===== src/rtl/nco_out_pkg.sv =====
// Shared constants, types and helpers for the NCO serial output sequencer.
package nco_out_pkg;

  localparam int CHUNK_W  = 2;
  localparam int WORD_W   = 12;
  localparam int N_CHUNKS = 6;
  localparam int VLD_LAT  = 7;
  localparam int SAMPLE_W = 2 * WORD_W + 1;

  // A SIGN frame only updates the terminal's sign register; a DATA frame carries a sample.
  typedef enum logic {
    FT_SIGN = 1'b0,
    FT_DATA = 1'b1
  } frame_type_t;

  typedef enum logic [2:0] {
    ST_IDLE  = 3'd0,
    ST_RDY   = 3'd1,
    ST_SHIFT = 3'd2,
    ST_WAITV = 3'd3,
    ST_GAP   = 3'd4
  } state_t;

  typedef struct packed {
    logic              inv;
    logic [WORD_W-1:0] x;
    logic [WORD_W-1:0] y;
  } sample_t;

  // Select 2-bit chunk k of a word, LSB-first.
  function automatic logic [CHUNK_W-1:0] chunk_of(input logic [WORD_W-1:0] w,
                                                  input logic [2:0]        k);
    logic [WORD_W-1:0] sh;
    sh = w >> {k, 1'b0};
    return sh[CHUNK_W-1:0];
  endfunction

endpackage


===== src/rtl/nco_out_fifo.sv =====
// Small first-word-fall-through sample FIFO between the NCO core and the frame sequencer.
module nco_out_fifo
  import nco_out_pkg::*;
#(
  parameter int DEPTH = 2
) (
  input  logic    clk,
  input  logic    rst,
  input  logic    i_push,
  input  sample_t i_data,
  input  logic    i_pop,
  output sample_t o_head,
  output logic    o_full,
  output logic    o_empty
);

  localparam int AW = $clog2(DEPTH);

  sample_t       r_mem [DEPTH];
  logic [AW:0]   r_wr;
  logic [AW:0]   r_rd;
  logic          w_do_push;
  logic          w_do_pop;

  assign o_empty   = (r_wr == r_rd);
  assign o_full    = (r_wr[AW] != r_rd[AW]) && (r_wr[AW-1:0] == r_rd[AW-1:0]);
  assign w_do_push = i_push && !o_full;
  assign w_do_pop  = i_pop && !o_empty;
  assign o_head    = r_mem[r_rd[AW-1:0]];

  // Pointers carry one extra wrap bit so full and empty are distinguishable; reset flushes.
  always_ff @(posedge clk or posedge rst) begin
    if (rst) begin
      r_wr <= '0;
      r_rd <= '0;
    end else begin
      if (w_do_push) r_wr <= r_wr + {{AW{1'b0}}, 1'b1};
      if (w_do_pop)  r_rd <= r_rd + {{AW{1'b0}}, 1'b1};
    end
  end

  // Sample storage; contents are meaningless until the write pointer covers them.
  always_ff @(posedge clk) begin
    if (w_do_push) r_mem[r_wr[AW-1:0]] <= i_data;
  end

endmodule


===== src/rtl/nco_out_sequencer.sv =====
// Frame sequencer for the 2-bit serial output terminal: buffers NCO samples, inserts
// sign-set frames when the terminal's lagging sign register must change, shifts data
// LSB-first, and checks the terminal's Vld return.
module nco_out_sequencer
  import nco_out_pkg::*;
#(
  parameter int DEPTH     = 2,
  parameter int FRAME_GAP = 8,
  parameter int CHUNKS    = N_CHUNKS
) (
  input  logic               clk,
  input  logic               rst,
  input  logic               s_valid,
  output logic               s_ready,
  input  logic [WORD_W-1:0]  s_x,
  input  logic [WORD_W-1:0]  s_y,
  input  logic               s_inv,
  output logic               Rdy,
  output logic [CHUNK_W-1:0] Xin,
  output logic [CHUNK_W-1:0] Yin,
  output logic               ISin,
  input  logic               Vld,
  output logic               dout_strb,
  output logic               err,
  output logic [15:0]        frame_cnt
);

  localparam logic [3:0] GAP_LAST   = 4'(FRAME_GAP - 1);
  localparam logic [2:0] CHUNK_LAST = 3'(CHUNKS - 1);

  state_t            r_state;
  state_t            w_next;
  sample_t           w_head;
  sample_t           w_push_data;
  logic              w_full;
  logic              w_empty;
  logic              w_pop;
  logic              w_sign_mismatch;
  logic              w_gap_done;
  logic              w_in_waitv;
  logic [2:0]        r_chunk;
  logic [3:0]        r_gap;
  frame_type_t       r_ftype;
  logic              r_fsign;
  logic [WORD_W-1:0] r_fx;
  logic [WORD_W-1:0] r_fy;
  logic              r_is_m;
  logic              r_is_ok;
  logic              r_err;
  logic              r_dout_strb;
  logic [15:0]       r_frame_cnt;

  assign w_push_data = '{inv: s_inv, x: s_x, y: s_y};
  assign s_ready     = !w_full;

  nco_out_fifo #(
    .DEPTH (DEPTH)
  ) u_fifo (
    .clk     (clk),
    .rst     (rst),
    .i_push  (s_valid),
    .i_data  (w_push_data),
    .i_pop   (w_pop),
    .o_head  (w_head),
    .o_full  (w_full),
    .o_empty (w_empty)
  );

  // The terminal's sign register must already hold the head's invert flag before a DATA
  // frame; an unknown mirror (after reset) always forces a SIGN frame first.
  assign w_sign_mismatch = !r_is_ok || (w_head.inv != r_is_m);
  assign w_pop           = (r_state == ST_RDY) && !w_sign_mismatch;
  assign w_in_waitv      = (r_state == ST_WAITV);
  // r_gap equals the number of cycles since the last Rdy (saturating).
  assign w_gap_done      = (r_gap >= GAP_LAST);

  // State register.
  always_ff @(posedge clk or posedge rst) begin
    if (rst) r_state <= ST_IDLE;
    else     r_state <= w_next;
  end

  // Next-state logic. Once the gap has elapsed, WAITV/GAP pass straight through IDLE to
  // RDY when a sample is waiting, so back-to-back Rdy pulses are exactly FRAME_GAP apart
  // (for FRAME_GAP=8 the GAP state is skipped entirely).
  always_comb begin
    w_next = r_state;
    case (r_state)
      ST_IDLE:  if (!w_empty) w_next = ST_RDY;
      ST_RDY:   w_next = ST_SHIFT;
      ST_SHIFT: if (r_chunk == CHUNK_LAST) w_next = ST_WAITV;
      ST_WAITV,
      ST_GAP: begin
        if (w_gap_done) w_next = w_empty ? ST_IDLE : ST_RDY;
        else            w_next = ST_GAP;
      end
      default:  w_next = ST_IDLE;
    endcase
  end

  // Terminal outputs. In RDY the frame register is not loaded yet, so ISin comes from the
  // head: a SIGN frame sends head.inv, and a DATA frame only happens when head.inv==is_m.
  always_comb begin
    Rdy  = 1'b0;
    Xin  = '0;
    Yin  = '0;
    ISin = 1'b0;
    case (r_state)
      ST_RDY: begin
        Rdy  = 1'b1;
        ISin = w_head.inv;
      end
      ST_SHIFT: begin
        Xin  = chunk_of(r_fx, r_chunk);
        Yin  = chunk_of(r_fy, r_chunk);
        ISin = r_fsign;
      end
      ST_WAITV: ISin = r_fsign;
      default: ;
    endcase
  end

  // Frame control: chunk index, gap counter and frame type/sign captured at Rdy.
  always_ff @(posedge clk or posedge rst) begin
    if (rst) begin
      r_chunk <= '0;
      r_gap   <= '1;
      r_ftype <= FT_SIGN;
      r_fsign <= 1'b0;
    end else if (r_state == ST_RDY) begin
      r_chunk <= '0;
      r_gap   <= 4'd1;
      r_ftype <= w_sign_mismatch ? FT_SIGN : FT_DATA;
      r_fsign <= w_head.inv;
    end else begin
      if (r_state == ST_SHIFT) r_chunk <= r_chunk + 3'd1;
      if (r_gap != 4'hF)       r_gap   <= r_gap + 4'd1;
    end
  end

  // Frame payload; a SIGN frame shifts all-zero chunks.
  always_ff @(posedge clk) begin
    if (r_state == ST_RDY) begin
      r_fx <= w_sign_mismatch ? '0 : w_head.x;
      r_fy <= w_sign_mismatch ? '0 : w_head.y;
    end
  end

  // Vld check, sign mirror, result strobe and data-frame counter.
  always_ff @(posedge clk or posedge rst) begin
    if (rst) begin
      r_is_m      <= 1'b0;
      r_is_ok     <= 1'b0;
      r_err       <= 1'b0;
      r_dout_strb <= 1'b0;
      r_frame_cnt <= '0;
    end else begin
      // Vld must be high exactly in WAITV and nowhere else.
      r_err       <= r_err | (w_in_waitv ^ Vld);
      r_dout_strb <= w_in_waitv && (r_ftype == FT_DATA);
      if (w_in_waitv && Vld) begin
        if (r_ftype == FT_DATA) begin
          r_frame_cnt <= r_frame_cnt + 16'd1;
        end else begin
          r_is_m  <= r_fsign;
          r_is_ok <= 1'b1;
        end
      end
    end
  end

  assign dout_strb = r_dout_strb;
  assign err       = r_err;
  assign frame_cnt = r_frame_cnt;

endmodule


===== config.mk =====
export PLATFORM = ihp-sg13g2
export DESIGN_NAME = nco_out_sequencer
export DESIGN_NICKNAME = d
export VERILOG_FILES = /design/src/rtl/nco_out_pkg.sv /design/src/rtl/nco_out_fifo.sv /design/src/rtl/nco_out_sequencer.sv
export SDC_FILE = /design/constraint.sdc
export NUM_CORES = 1
export LEC_CHECK = 0
export BUFFER_PORTS_ARGS = -buffer_cell sg13g2_buf_2
export CAP_MARGIN = 30
export CORE_MARGIN = 22
export CORE_UTILIZATION = 60
export CTS_CLUSTER_SIZE = 8
export DETAILED_ROUTE_END_ITERATION = 7
export HOLD_SLACK_MARGIN = 0.1
export PLACE_DENSITY_LB_ADDON = 0.08
export SLEW_MARGIN = 5
export SYNTH_ARGS = -nofsm -noshare
export SYNTH_HDL_FRONTEND = slang
export SYNTH_HIERARCHICAL = 1
export SYNTH_SLANG_ARGS = --single-unit

===== constraint.sdc =====
create_clock -name clk -period 3.85 [get_ports clk]
set_input_delay 0.1925 -clock clk [delete_from_list [all_inputs] [get_ports clk]]
set_output_delay 0.1925 -clock clk [all_outputs]
set_load 0.1 [all_outputs]

# ---- Word level (Yosys, flattened, before mapping)
# Memories as Yosys holds them, arrays and structs flattened.
# Cells that the tools add are included.
dict set report word_totals {
  regBits 60
  memories 1
  ramBits 50
  output_inout_bits 25
}
# memory words width rd rd_ports_with_merged_regs write_ports line
set memory_table {}
lappend memory_table {u_fifo.r_mem 2 25 1 0 1 nco_out_fifo.sv:19} ;# sample_t r_mem [DEPTH];
dict set report classes {
  bitwise 3
  n_shift 2
  n_mux 16
  n_eq_ne 12
  n_reduce_logical 19
  n_lt_le_gt_ge 1
  add_sub_neg 5
}
# cell count
set op_table {}
lappend op_table {{>> shifter 12 x 4 -> 2 bit} 2}
lappend op_table {{adder 16 x 1 -> 16 bit (second input constant)} 1}
lappend op_table {{two-way mux 3 bit} 5}
lappend op_table {{one-hot mux 3 bit (4 select lines)} 1}
lappend op_table {{two-way mux 4 bit} 2}
lappend op_table {{== test 3 x 2 -> 1 bit (second input constant)} 2}
lappend op_table {{== test 3 bit (second input constant)} 2}
lappend op_table {{logical AND 1 bit} 6}
lappend op_table {{AND reduction 2 bit} 3}
lappend op_table {{two-way mux 1 bit} 5}
lappend op_table {{adder 2 x 1 -> 2 bit (second input constant)} 2}
lappend op_table {{adder 4 x 1 -> 4 bit (second input constant)} 1}
lappend op_table {{>= comparator 4 x 3 -> 1 bit (second input constant)} 1}
lappend op_table {{logical NOT 1 bit} 4}
lappend op_table {{two-way mux 2 bit} 2}
lappend op_table {{inequality test 2 bit (second input constant)} 2}
lappend op_table {{inequality test 4 bit (second input constant)} 1}
lappend op_table {{nonzero test 2 bit} 2}
lappend op_table {{OR reduction 2 bit} 2}
lappend op_table {{adder 3 x 1 -> 3 bit (second input constant)} 1}
lappend op_table {{== test 3 x 1 -> 1 bit (second input constant)} 1}
lappend op_table {{logical NOT 3 bit} 1}
lappend op_table {{== test 2 bit} 1}
lappend op_table {{inequality test 1 bit} 2}
lappend op_table {{6 further kinds} 6}

# ---- Depth between registers and ports, before layout
# Gate-level depths: netlist (run 1).
dict set report depth {
  ltp_word 6
  mapped_depth 10
  ltp_nobuf 7
}

# ---- Hierarchy
# The synthesis (run 1) kept the hierarchy.
# module cells_per_inst area_per_inst_um2 instances seq_area_each_um2
set modules_own_cells {}
lappend modules_own_cells {nco_out_sequencer 231 4775.3 1 2743.4}
lappend modules_own_cells {nco_out_fifo 165 4490.6 1 2645.4}

# ---- Least setup slack after synthesis (run 1)
# Ideal clock, no wire load.
dict set report synth_path {
  path_kind {reg-to-output}
  start {register u_fifo.r_rd[0]}
  end {output ISin}
  stages_incl_launch_ff 6
  slack_ns 2.376
  arrival_time_ns 1.281
  cell_sequence {dfrbpq_1 > buf_2 > buf_2 > mux2_1 > nand3b_1 > a21oi_1}
}
# item line
set synth_lines {}
lappend synth_lines {{from (decl)} nco_out_fifo.sv:21} ;# logic [AW:0] r_rd;
lappend synth_lines {{from (signal assigned)} nco_out_fifo.sv:38} ;# if (w_do_pop) r_rd <= r_rd + {{AW{1'b0}}, 1'b1};
lappend synth_lines {{to (decl)} nco_out_sequencer.sv:21} ;# output logic ISin,

==> results of run 1 <==
metrics by stage:
stage	cells	setup slack, ps	area (um^2)	power (uW)
floorplan	468	2380	9790	3410
global placement	526	2190	10100	3560
detailed placement	526	2110	10100	3590
CTS	572	2060	10900	4190
global route	572	1970	10900	4350
finish	572	2100	10900	4160
repair_timing:
item | 4_1_cts | 5_1_grt
hold endpoints to repair | 52 | 0
setup buffers | 0 | 0
hold buffers | 27 | 0
setup endpoints to repair | 0 | 0
cells in the final DEF (no fill, tap or decap), drive strengths merged, types with 3 or more instances in the layout:
cell type and n:
inv 12, nand3 10, xnor2 15, nand2b 5, nor2 10, buf 97
and3 3, nor2b 4, a22oi 4, tiehi 74, dfrbpq 110, xor2 6
nand4 3, a21oi 5, and4 3, mux4 4, a21o 29, dlygate4sd3 27
or2 3, o21ai 8, nand2 17, nor3 6, mux2 86, and2 27
logic make-up after synthesis:
family	count (synthesis)	share of synthesized area
muxes	90	0.186
and+or+nand+nor	95	0.0948
other	2	0.00157
AOI/OAI and AO/OA	46	0.0577
xor gates and xnor gates	21	0.0329
buffers and inverters	32	0.0452
DFF	110	0.582
report_power, final:
group          switching [uW]  internal [uW]
registers                 185           2160
logic                     582            662
clock network             253            315
total                    1020           3140
state kept, by name (all words and copies together) (netlist names):
register / cells
u_fifo/r_mem: 50
frame_cnt: 16
r_fx: 12
r_fy: 12
r_gap: 4
r_chunk: 3
r_state: 3
u_fifo/r_rd: 2
u_fifo/r_wr: 2
dout_strb: 1
err: 1
r_fsign: 1
r_ftype: 1
r_is_m: 1
r_is_ok: 1
layer usage:
metal	global-route usage	vias up	wire length (um)
Metal1	-	1742	-
Metal2	0.173	1351	7760
Metal3	0.103	16	5620
Metal4	0	0	121
Metal5	0	-	0
worst register-to-register path: cells and delay by family, from the launching register on:
kind / cells / stage delay, ps
buffers and inverters: 3 / 610
XOR/XNOR: 1 / 90
multiplexers: 1 / 250
flip-flops: 1 / 310
AO/OA/AOI/OAI: 1 / 140
AND/OR/NAND/NOR: 1 / 220
worst min path at each step:
stage	start	to	slack, ps	depth (start not counted)
after floorplan	r_gap[0]$_DFFE_PP1P_	r_gap[0]$_DFFE_PP1P_	260	1
after global placement	frame_cnt[15]$_DFFE_PP0P_	frame_cnt[15]$_DFFE_PP0P_	270	1
after detailed placement	frame_cnt[15]$_DFFE_PP0P_	frame_cnt[15]$_DFFE_PP0P_	270	1
after CTS	rst	u_fifo/r_wr[0]$_DFFE_PP0P_	160	2
after global routing	rst	u_fifo/r_wr[1]$_DFFE_PP0P_	140	2
final	rst	r_gap[1]$_DFFE_PP1P_	170	2
final cells by class:
type	instances	area [um^2]	area share
Sequential cell	110	5390	0.492
Multi-Input combinational cell	252	3440	0.314
Timing Repair Buffer	107	1120	0.102
Tie cell	74	537	0.0490
Clock buffer	17	392	0.0358
Inverter	10	59.9	0.00547
Clock inverter	2	10.9	0.000994
==> results.yml, run 1 <==
layout:
  diodes: 0
  final_util: 0.731
  syn_to_final_growth_pct: 18.2
  fillers: 614
  fin_nets: 601
  drive_above_1_share: 0.143
logic_synthesis:
  seq_area_frac_synth: 0.582
  yosysWarnings: 4
  synth.top_cells.by_area: "dfrbpq_1 58%, mux2_1 15%, a21o_1 4.0%"
  synth_cells: 396
  synth_seq_cells: 110
  syn_area_per_cell_um2: 23.4
  synth_top_area_frac: 0.582
  ys_types: 35
  synthFlopType: "dfrbpq_1"
  synth_common_cells: "110 x dfrbpq_1, 79 x mux2_1, 29 x a21o_1"
  synth_area_leader_cell: "dfrbpq_1"
  syn_area_um2: 9270
  yosysMostFrequentCell: "dfrbpq_1"
routing:
  vias: 3109
  wire_per_inst_um: 23.6
  drc: 0
  initialDrtViolationCount: 94
  ant_nets: 0
  drt-total-wl_mm: 13.5
  first_pass_iters: 4
  viasPerCell: 5.44
sta:
  final.setup.tns_ps: 0
  final-max-slew-violation-count: 0
  worst_pin_slew_ps: 321
  period_needed_ps: 1750
  drv_fanout: 1
  rsz0062_at_grt: "no"
  skew_ps: 9.02
  finalCritPeriodShare: 0.456
  maxSlewHeadroom: 0.872
  hold_violations: 0
  holdWs_ps: 167
  clock.fmax_mhz: 570
  finalSetupViolCount: 0
worst_setup_path:
  worst-path-buf-inv: 2
  reg2reg_depth: 7
  worstReg2RegEnd: "r_fy[4]$_SDFFCE_PP0P_"
  cp_max_fo: 8
  critPathSlowestCell: "dfrbpq_1"
  worstSetupEndpoint: "ISin"
  crit_start: "u_fifo/r_rd[0]$_DFFE_PP0P_"
  path_cells: "buf_1, mux2_1, nand3b_1, a21oi_1, buf_2"
  crit_arrival_ps: 1560
  cp_slowest_stage_delay_ps: 310
  cp.required_ps: 3660
  cp_top_family: "buffers and inverters"
  regToRegStartpoint: "u_fifo/r_rd[0]$_DFFE_PP0P_"
  worstSetupStartpointType: "register"
  end_kind: "primary output"
  cp_num_cells: 5
  ff2ff_setup_slack_ps: 2110
  critPathKind: "register to primary output"
clocking:
  clk_path_buf_depth: 2
  clk_pin_slew_ps: 40
  cts_sinks: 110
  cts_resized: 0
  cts_max_level: 4
  cts_root_buf: "buf_4"
  cts_buffers: 17
  clk_latency_ps: 330
  cts_tree: "done"
power:
  power_leakage_uw: 0.331
  power.density_nw_per_um2: 380
  vdd_ir_drop_max_v: 0.00519
status:
  outcome: "complete, but fails checks"
  violations: "max-fanout violations"
place:
  dp_hpwl_mm: 10.2
  portBuffers: 53
  place_congestion: 0.515
floorplan:
  rows: 32
  io_pins: 54
  die_width_um: 168
  core_um2: 15000
  die-area_um2: 28300
  taps: 0
  start_util: 0.619
  die_h_um: 168
grt:
  grt_max_degree: 17
  track_usage: 0.0671
  antenna_found_initial: 0
  grt-ovfl-total: 0
  grt_pass1_vias: 3517
  grt_first_pass_wirelength_mm: 21.9
flow_run:
  max_cap_violations: 0
min_path:
  hold_path.class: "input pin to async pin"
No activity file was read; power rests on OpenSTA's default activity.
==> inputs of run 2 (changes only) <==
ABC_AREA = 1   (was not set)
CORE_UTILIZATION = 53   (was 60)
clock period = 1.45 ns   (was 3.85 ns; I/O delays follow)
==> run 2 against run 1 <==
Core utilization is 8.3 points lower. Die area is 16% higher. Worst setup slack worse by 2000 ps. Critical path depth is 1 higher. Synthesized cell count is 44% higher. Clock power grew to 3.0 times the previous value. The flow still finishes with violations (max-fanout violations).
==> results.yml, run 2 <==
status:
  outcome: "complete, but fails checks"
  violations: "max-fanout violations"
logic_synthesis:
  synth_top_area_frac: 0.543
  synth_xor_area_frac: 0.0263
  synth_common_cells: "110 x dfrbpq_1, 81 x nand2_1, 69 x nand2_2"
  synth_seq_cells: 110
  synth.top_cells.by_area: "dfrbpq_1 54%, nand2_2 7.6%, nand2_1 5.9%"
  seq_area_frac_synth: 0.543
  syn_area_per_cell_um2: 17.4
  synthMuxAreaShare: 0.0457
  synth_comb_area_leader: "simple AND/OR/NAND/NOR gates"
  synth_compound_area_frac: 0.0550
  synth_cells: 570
  synthFlopType: "dfrbpq_1"
  syn_area_um2: 9930
  ys_types: 29
  yosysMostFrequentCell: "dfrbpq_1"
  yosysWarnings: 4
  synth-simple-area-share: 0.251
  synth_area_leader_cell: "dfrbpq_1"
place:
  portBuffers: 53
  dp_slack_ps: 69.3
  placed_cells: 718
  place_congestion: 0.493
  dp_hpwl_mm: 12.8
flow_run:
  max_cap_violations: 0
layout:
  drive_above_1_share: 0.232
  final_util: 0.648
  layout_commonest_cell: "dfrbpq_1"
  largest_reg_flops: 50
  syn_to_final_growth_pct: 21.4
  diodes: 0
  final_cell_mix: "97 x dfrbpq_1, 78 x nand2_1, 74 x tiehi, 72 x nand2_2, 63 x buf_1"
  fin_nets: 802
  layout.cells.non_filler: 786
grt:
  use_metal3: 0.111
  grt_max_degree: 17
  use_metal2: 0.182
  grt_first_pass_wirelength_mm: 27.5
  grt-ovfl-total: 0
  track_usage: 0.0713
  top_usage_layer: "Metal2"
  grt_pass1_vias: 4427
  metal4_usage: 0
  antenna_found_initial: 0
routing:
  drc: 0
  initialDrtViolationCount: 169
  wl_metal4_um: 210
  first_pass_iters: 4
  ant_nets: 0
  wire_per_inst_um: 21.2
  drt-total-wl_mm: 16.7
  vias: 4186
  metal2Wirelength_mm: 9.23
  viasPerCell: 5.33
  wl_metal3_mm: 7.25
sta:
  clock.fmax_mhz: 720
  drv_fanout: 1
  skew_ps: 6.37
  finalSetupViolCount: 0
  maxSlewHeadroom: 0.898
  worst_pin_slew_ps: 257
  worst_slack_ps: 60.6
  finalCritPeriodShare: 0.958
  period_needed_ps: 1390
  hold_violations: 0
  final-max-slew-violation-count: 0
floorplan:
  die-area_um2: 32700
  die_h_um: 181
  taps: 0
  io_pins: 54
  start_util: 0.533
  die_width_um: 181
  rows: 36
  core_um2: 18600
worst_setup_path:
  cp_slowest_stage_delay_ps: 230
  critPathKind: "register to primary output"
  end_kind: "primary output"
  crit_arrival_ps: 1320
  critPathSlowestCell: "dfrbpq_1"
  cp.required_ps: 1380
  worstSetupStartpointType: "register"
  path_cells: "inv_2, nor2_2, a22oi_1, a21o_1, a21oi_1, buf_8"
  cp_top_family: "compound AO/OA/AOI/OAI gates"
  worst-path-buf-inv: 2
  cp_max_fo: 6
power:
  power_leakage_uw: 0.483
  finalPower_uw: 11900
  power.density_nw_per_um2: 990
  vdd_ir_drop_max_v: 0.00911
clocking:
  clk_latency_ps: 340
  clk_path_buf_depth: 2
  clk_pin_slew_ps: 40
  cts_root_buf: "buf_4"
  cts_tree: "done"
  cts_sinks: 110
  cts_max_level: 4
  cts_buffers: 17
min_path:
  hold_path.class: "register to register"
run 2: changes by cell type in the layout (fill, tap and decap cells not counted), sizes merged, moves of 7 or more:
cell and change:
nand2 +133, mux2 -61, and2 -27, nand2b +12
o21ai +27, buf +48, a21oi +7, nand4 +47
nand3 +9, inv +49, a21o -25, nor2 +11
run 2: what timing repair did:
action,CTS,global route
hold endpoints to repair,65,0
setup endpoints to repair,6,12
resized for setup,12,10
hold buffers,28,0
setup buffers,2,6
pin swaps,2,5
run 2: final cells by class:
cell class	count	area, um^2
Inverter	59	337
Clock buffer	30	486
Timing Repair Buffer	143	1480
Fill cell	942	6560
Sequential cell	110	5410
Multi-Input combinational cell	368	3790
Tie cell	74	537
Clock inverter	2	10.9
run 2: cells by family after synthesis:
family                    count (synthesis)
xor gates and xnor gates                 18
DFF                                     110
AOI/OAI and AO/OA                        57
buffers and inverters                    90
and+or+nand+nor                         268
other                                     2
muxes                                    25
run 2: through the flow:
step                      setup TNS, ps  cell area, um^2  hold WS [ps]
final                                 0            12100           278
after global routing              -28.3            12100           272
after CTS                             0            12000           270
after detailed placement              0            10900           265
after global placement                0            10900           262
after floorplan                   -1990            10500           184
run 2: worst reg2reg max path: stages, from the launching register on:
cell	delay, ps
dfrbpq_2	230
xnor2_1	130
nand2_2	70
buf_1	150
buf_1	210
buf_1	190
nand4_1	160
nand2_2	60
run 2: report_power, final:
part           internal, uW  total [uW]  switching (uW)
sequential             5720        6240             511
combinational          1580        4020            2440
clock                   939        1680             736
run 2: final timing paths:
path / start / to / slack, ps / cells after the start
min in group asynchronous: rst / u_fifo/r_rd[0]$_DFFE_PP0P_ / 420 / 3
max in group asynchronous: rst / frame_cnt[0]$_DFFE_PP0P_ / 700 / 4
worst min-delay path: r_gap[0]$_DFFE_PP1P_ / r_gap[0]$_DFFE_PP1P_ / 280 / 1
worst max-delay path: r_chunk[1]$_DFFE_PP0P_ / Yin[0] / 60 / 6
worst min register to register: r_gap[0]$_DFFE_PP1P_ / r_gap[0]$_DFFE_PP1P_ / 280 / 1
worst max register to register: u_fifo/r_rd[0]$_DFFE_PP0P_ / u_fifo/r_mem[1][6]$_DFFE_PP_ / 130 / 7
run 2: routing by layer:
metal,up-vias,part of all wire
Metal1,2307,-
Metal2,1815,0.55
Metal3,61,0.43
Metal4,3,0.013
Metal5,-,0.00036
==> inputs of run 3 (changes only) <==
ABC_AREA = not set   (was 1)
==> run 3 against run 2 <==
The flow still finishes with violations (max-fanout violations). Cell area down 8.0%. First-iteration DRC count is 31% lower. Flip-flop and latch count stayed put. Sequential share of layout area is 3.7 points higher. Hold slack improved by 3.4 ps. Clock skew is essentially flat. Count of clock-buffer cells in the layout decreased by 13. Register-to-register slack about the same. Routed wire length down 18%. Critical path type unchanged. Highest routed layer unchanged.
==> results.yml, run 3 (synthesized netlist as in run 1, its figures left out) <==
worst_setup_path:
  reg2reg_depth: 5
  regToRegStartpoint: "u_fifo/r_rd[0]$_DFFE_PP0P_"
  crit_arrival_ps: 1270
  end_kind: "primary output"
  worstSetupStartpointType: "register"
  critPathKind: "register to primary output"
  cp_max_fo: 7
  path_cells: "buf_4, mux4_1, a22oi_1, nor2_1, buf_4"
  cp_common_cell: "buf_4"
  cp_slowest_stage_delay_ps: 240
  cp.required_ps: 1380
  critPathSlowestCell: "dfrbpq_2"
  crit_start: "r_chunk[0]$_DFFE_PP0P_"
grt:
  grt-ovfl-total: 0
  grt_pass1_vias: 3636
  grt_max_degree: 17
  track_usage: 0.0628
  grt_first_pass_wirelength_mm: 22.6
  antenna_found_initial: 0
place:
  place_congestion: 0.490
  dp_hpwl_mm: 10.7
  portBuffers: 53
clocking:
  clk_pin_slew_ps: 40
  cts_max_level: 4
  cts_tree: "done"
  cts_root_buf: "buf_4"
  clk_path_buf_depth: 2
  cts_buffers: 17
  cts_sinks: 110
  clk_latency_ps: 340
floorplan:
  io_pins: 54
  die-area_um2: 31100
  start_util: 0.546
  taps: 0
  rows: 34
  die_h_um: 176
  die_width_um: 176
  core_um2: 17000
layout:
  layout_commonest_cell: "dfrbpq_1"
  fillers: 826
  drive_above_1_share: 0.159
  largest_reg_flops: 50
  final_util: 0.654
  final_cell_mix: "109 x dfrbpq_1, 79 x mux2_1, 74 x tiehi, 57 x buf_2, 29 x a21o_1"
  fin_nets: 613
  syn_to_final_growth_pct: 19.8
  diodes: 0
routing:
  metal2Wirelength_mm: 7.94
  wire_per_inst_um: 23.5
  drc: 0
  wl_metal4_um: 22
  first_pass_iters: 4
  initialDrtViolationCount: 117
  drt-total-wl_mm: 13.7
  vias: 3164
  ant_nets: 0
  viasPerCell: 5.42
  wl_metal3_mm: 5.76
sta:
  final-max-slew-violation-count: 0
  skew_ps: 6.02
  maxSlewHeadroom: 0.899
  period_needed_ps: 1340
  finalCritPeriodShare: 0.923
  worst_pin_slew_ps: 252
  hold_violations: 0
  rsz0062_at_grt: "no"
  final.setup.tns_ps: 0
  clock.fmax_mhz: 747
  drv_fanout: 1
  finalSetupViolCount: 0
status:
  outcome: "complete, but fails checks"
  violations: "max-fanout violations"
power:
  power_leakage_uw: 0.436
  power.density_nw_per_um2: 1000
  vdd_ir_drop_max_v: 0.0186
flow_run:
  max_cap_violations: 0
min_path:
  worstHoldStart: "err$_DFF_PP0_"
  min_path_cells: 1
  hold_path.class: "register to register"
==> run 3: cell count changes in the layout (fill, tap and decap cells not counted), sizes merged, moves of 12 or more <==
cell	delta
inv	-49
and2	+27
nand4	-47
nand2b	-12
nand2	-133
mux2	+61
o21ai	-27
buf	-37
a21o	+25
==> run 3: per-stage QoR <==
stage	std cells	hold WS, ps	cell area [um^2]	power (uW)	setup WS (ps)
5_1_grt	584	273	11100	11700	8.37
6_report	584	281	11100	11100	111
2_1_floorplan	468	184	9790	9060	96.5
4_1_cts	584	274	11100	11200	19.7
3_3_place_gp	537	269	10200	9510	196
3_5_place_dp	537	270	10200	9610	136
==> run 3: layout make-up <==
type / instances / area, um^2 / share of cell area
sequential: 110 / 5390 / 0.486
multi-input combinational: 252 / 3440 / 0.310
timing repair buffer: 119 / 1260 / 0.114
tie: 74 / 537 / 0.0484
clock buffer: 17 / 392 / 0.0353
inverter: 10 / 59.9 / 0.00539
clock inverter: 2 / 10.9 / 0.000981
==> run 3: worst max-delay path, delay by kind of cell, from the launching register on <==
kind | cells | cell delay, ps
multiplexers | 1 | 150
flip-flops | 1 | 240
AND/OR/NAND/NOR | 1 | 120
AO/OA/AOI/OAI | 1 | 70
buffers and inverters | 2 | 340
==> run 3: layer usage <==
metal	global-route usage	share of wire	vias up
Metal1	-	-	1771
Metal2	0.161	0.58	1382
Metal3	0.0975	0.42	9
Metal4	0	0.0016	2
Metal5	0	0.00015	-
==> run 3: worst paths after layout <==
kind | end | slack [ps]
worst max register to register | r_fx[11]$_SDFFCE_PP0P_ | 130
min in group asynchronous | u_fifo/r_rd[1]$_DFFE_PP0P_ | 420
worst max-delay path | Yin[0] | 110
max in group asynchronous | frame_cnt[13]$_DFFE_PP0P_ | 590
worst min-delay path | err$_DFF_PP0_ | 280
worst min register to register | err$_DFF_PP0_ | 280
==> run 3: timing repair <==
| item | in CTS | in global routing |
|---|---|---|
| pin swaps | 0 | 0 |
| hold buffers | 28 | 0 |
| gates resized for setup | 2 | 3 |
| endpoints found under the setup margin | 2 | 4 |
| gates cloned | 0 | 0 |
| endpoints found under the hold margin | 65 | 0 |
| setup buffers | 0 | 0 |
==> run 3: where the power goes <==
group | internal (uW) | total, uW | switching (uW)
combinational | 1820 | 3360 | 1540
sequential | 5740 | 6230 | 489
clock | 837 | 1510 | 672
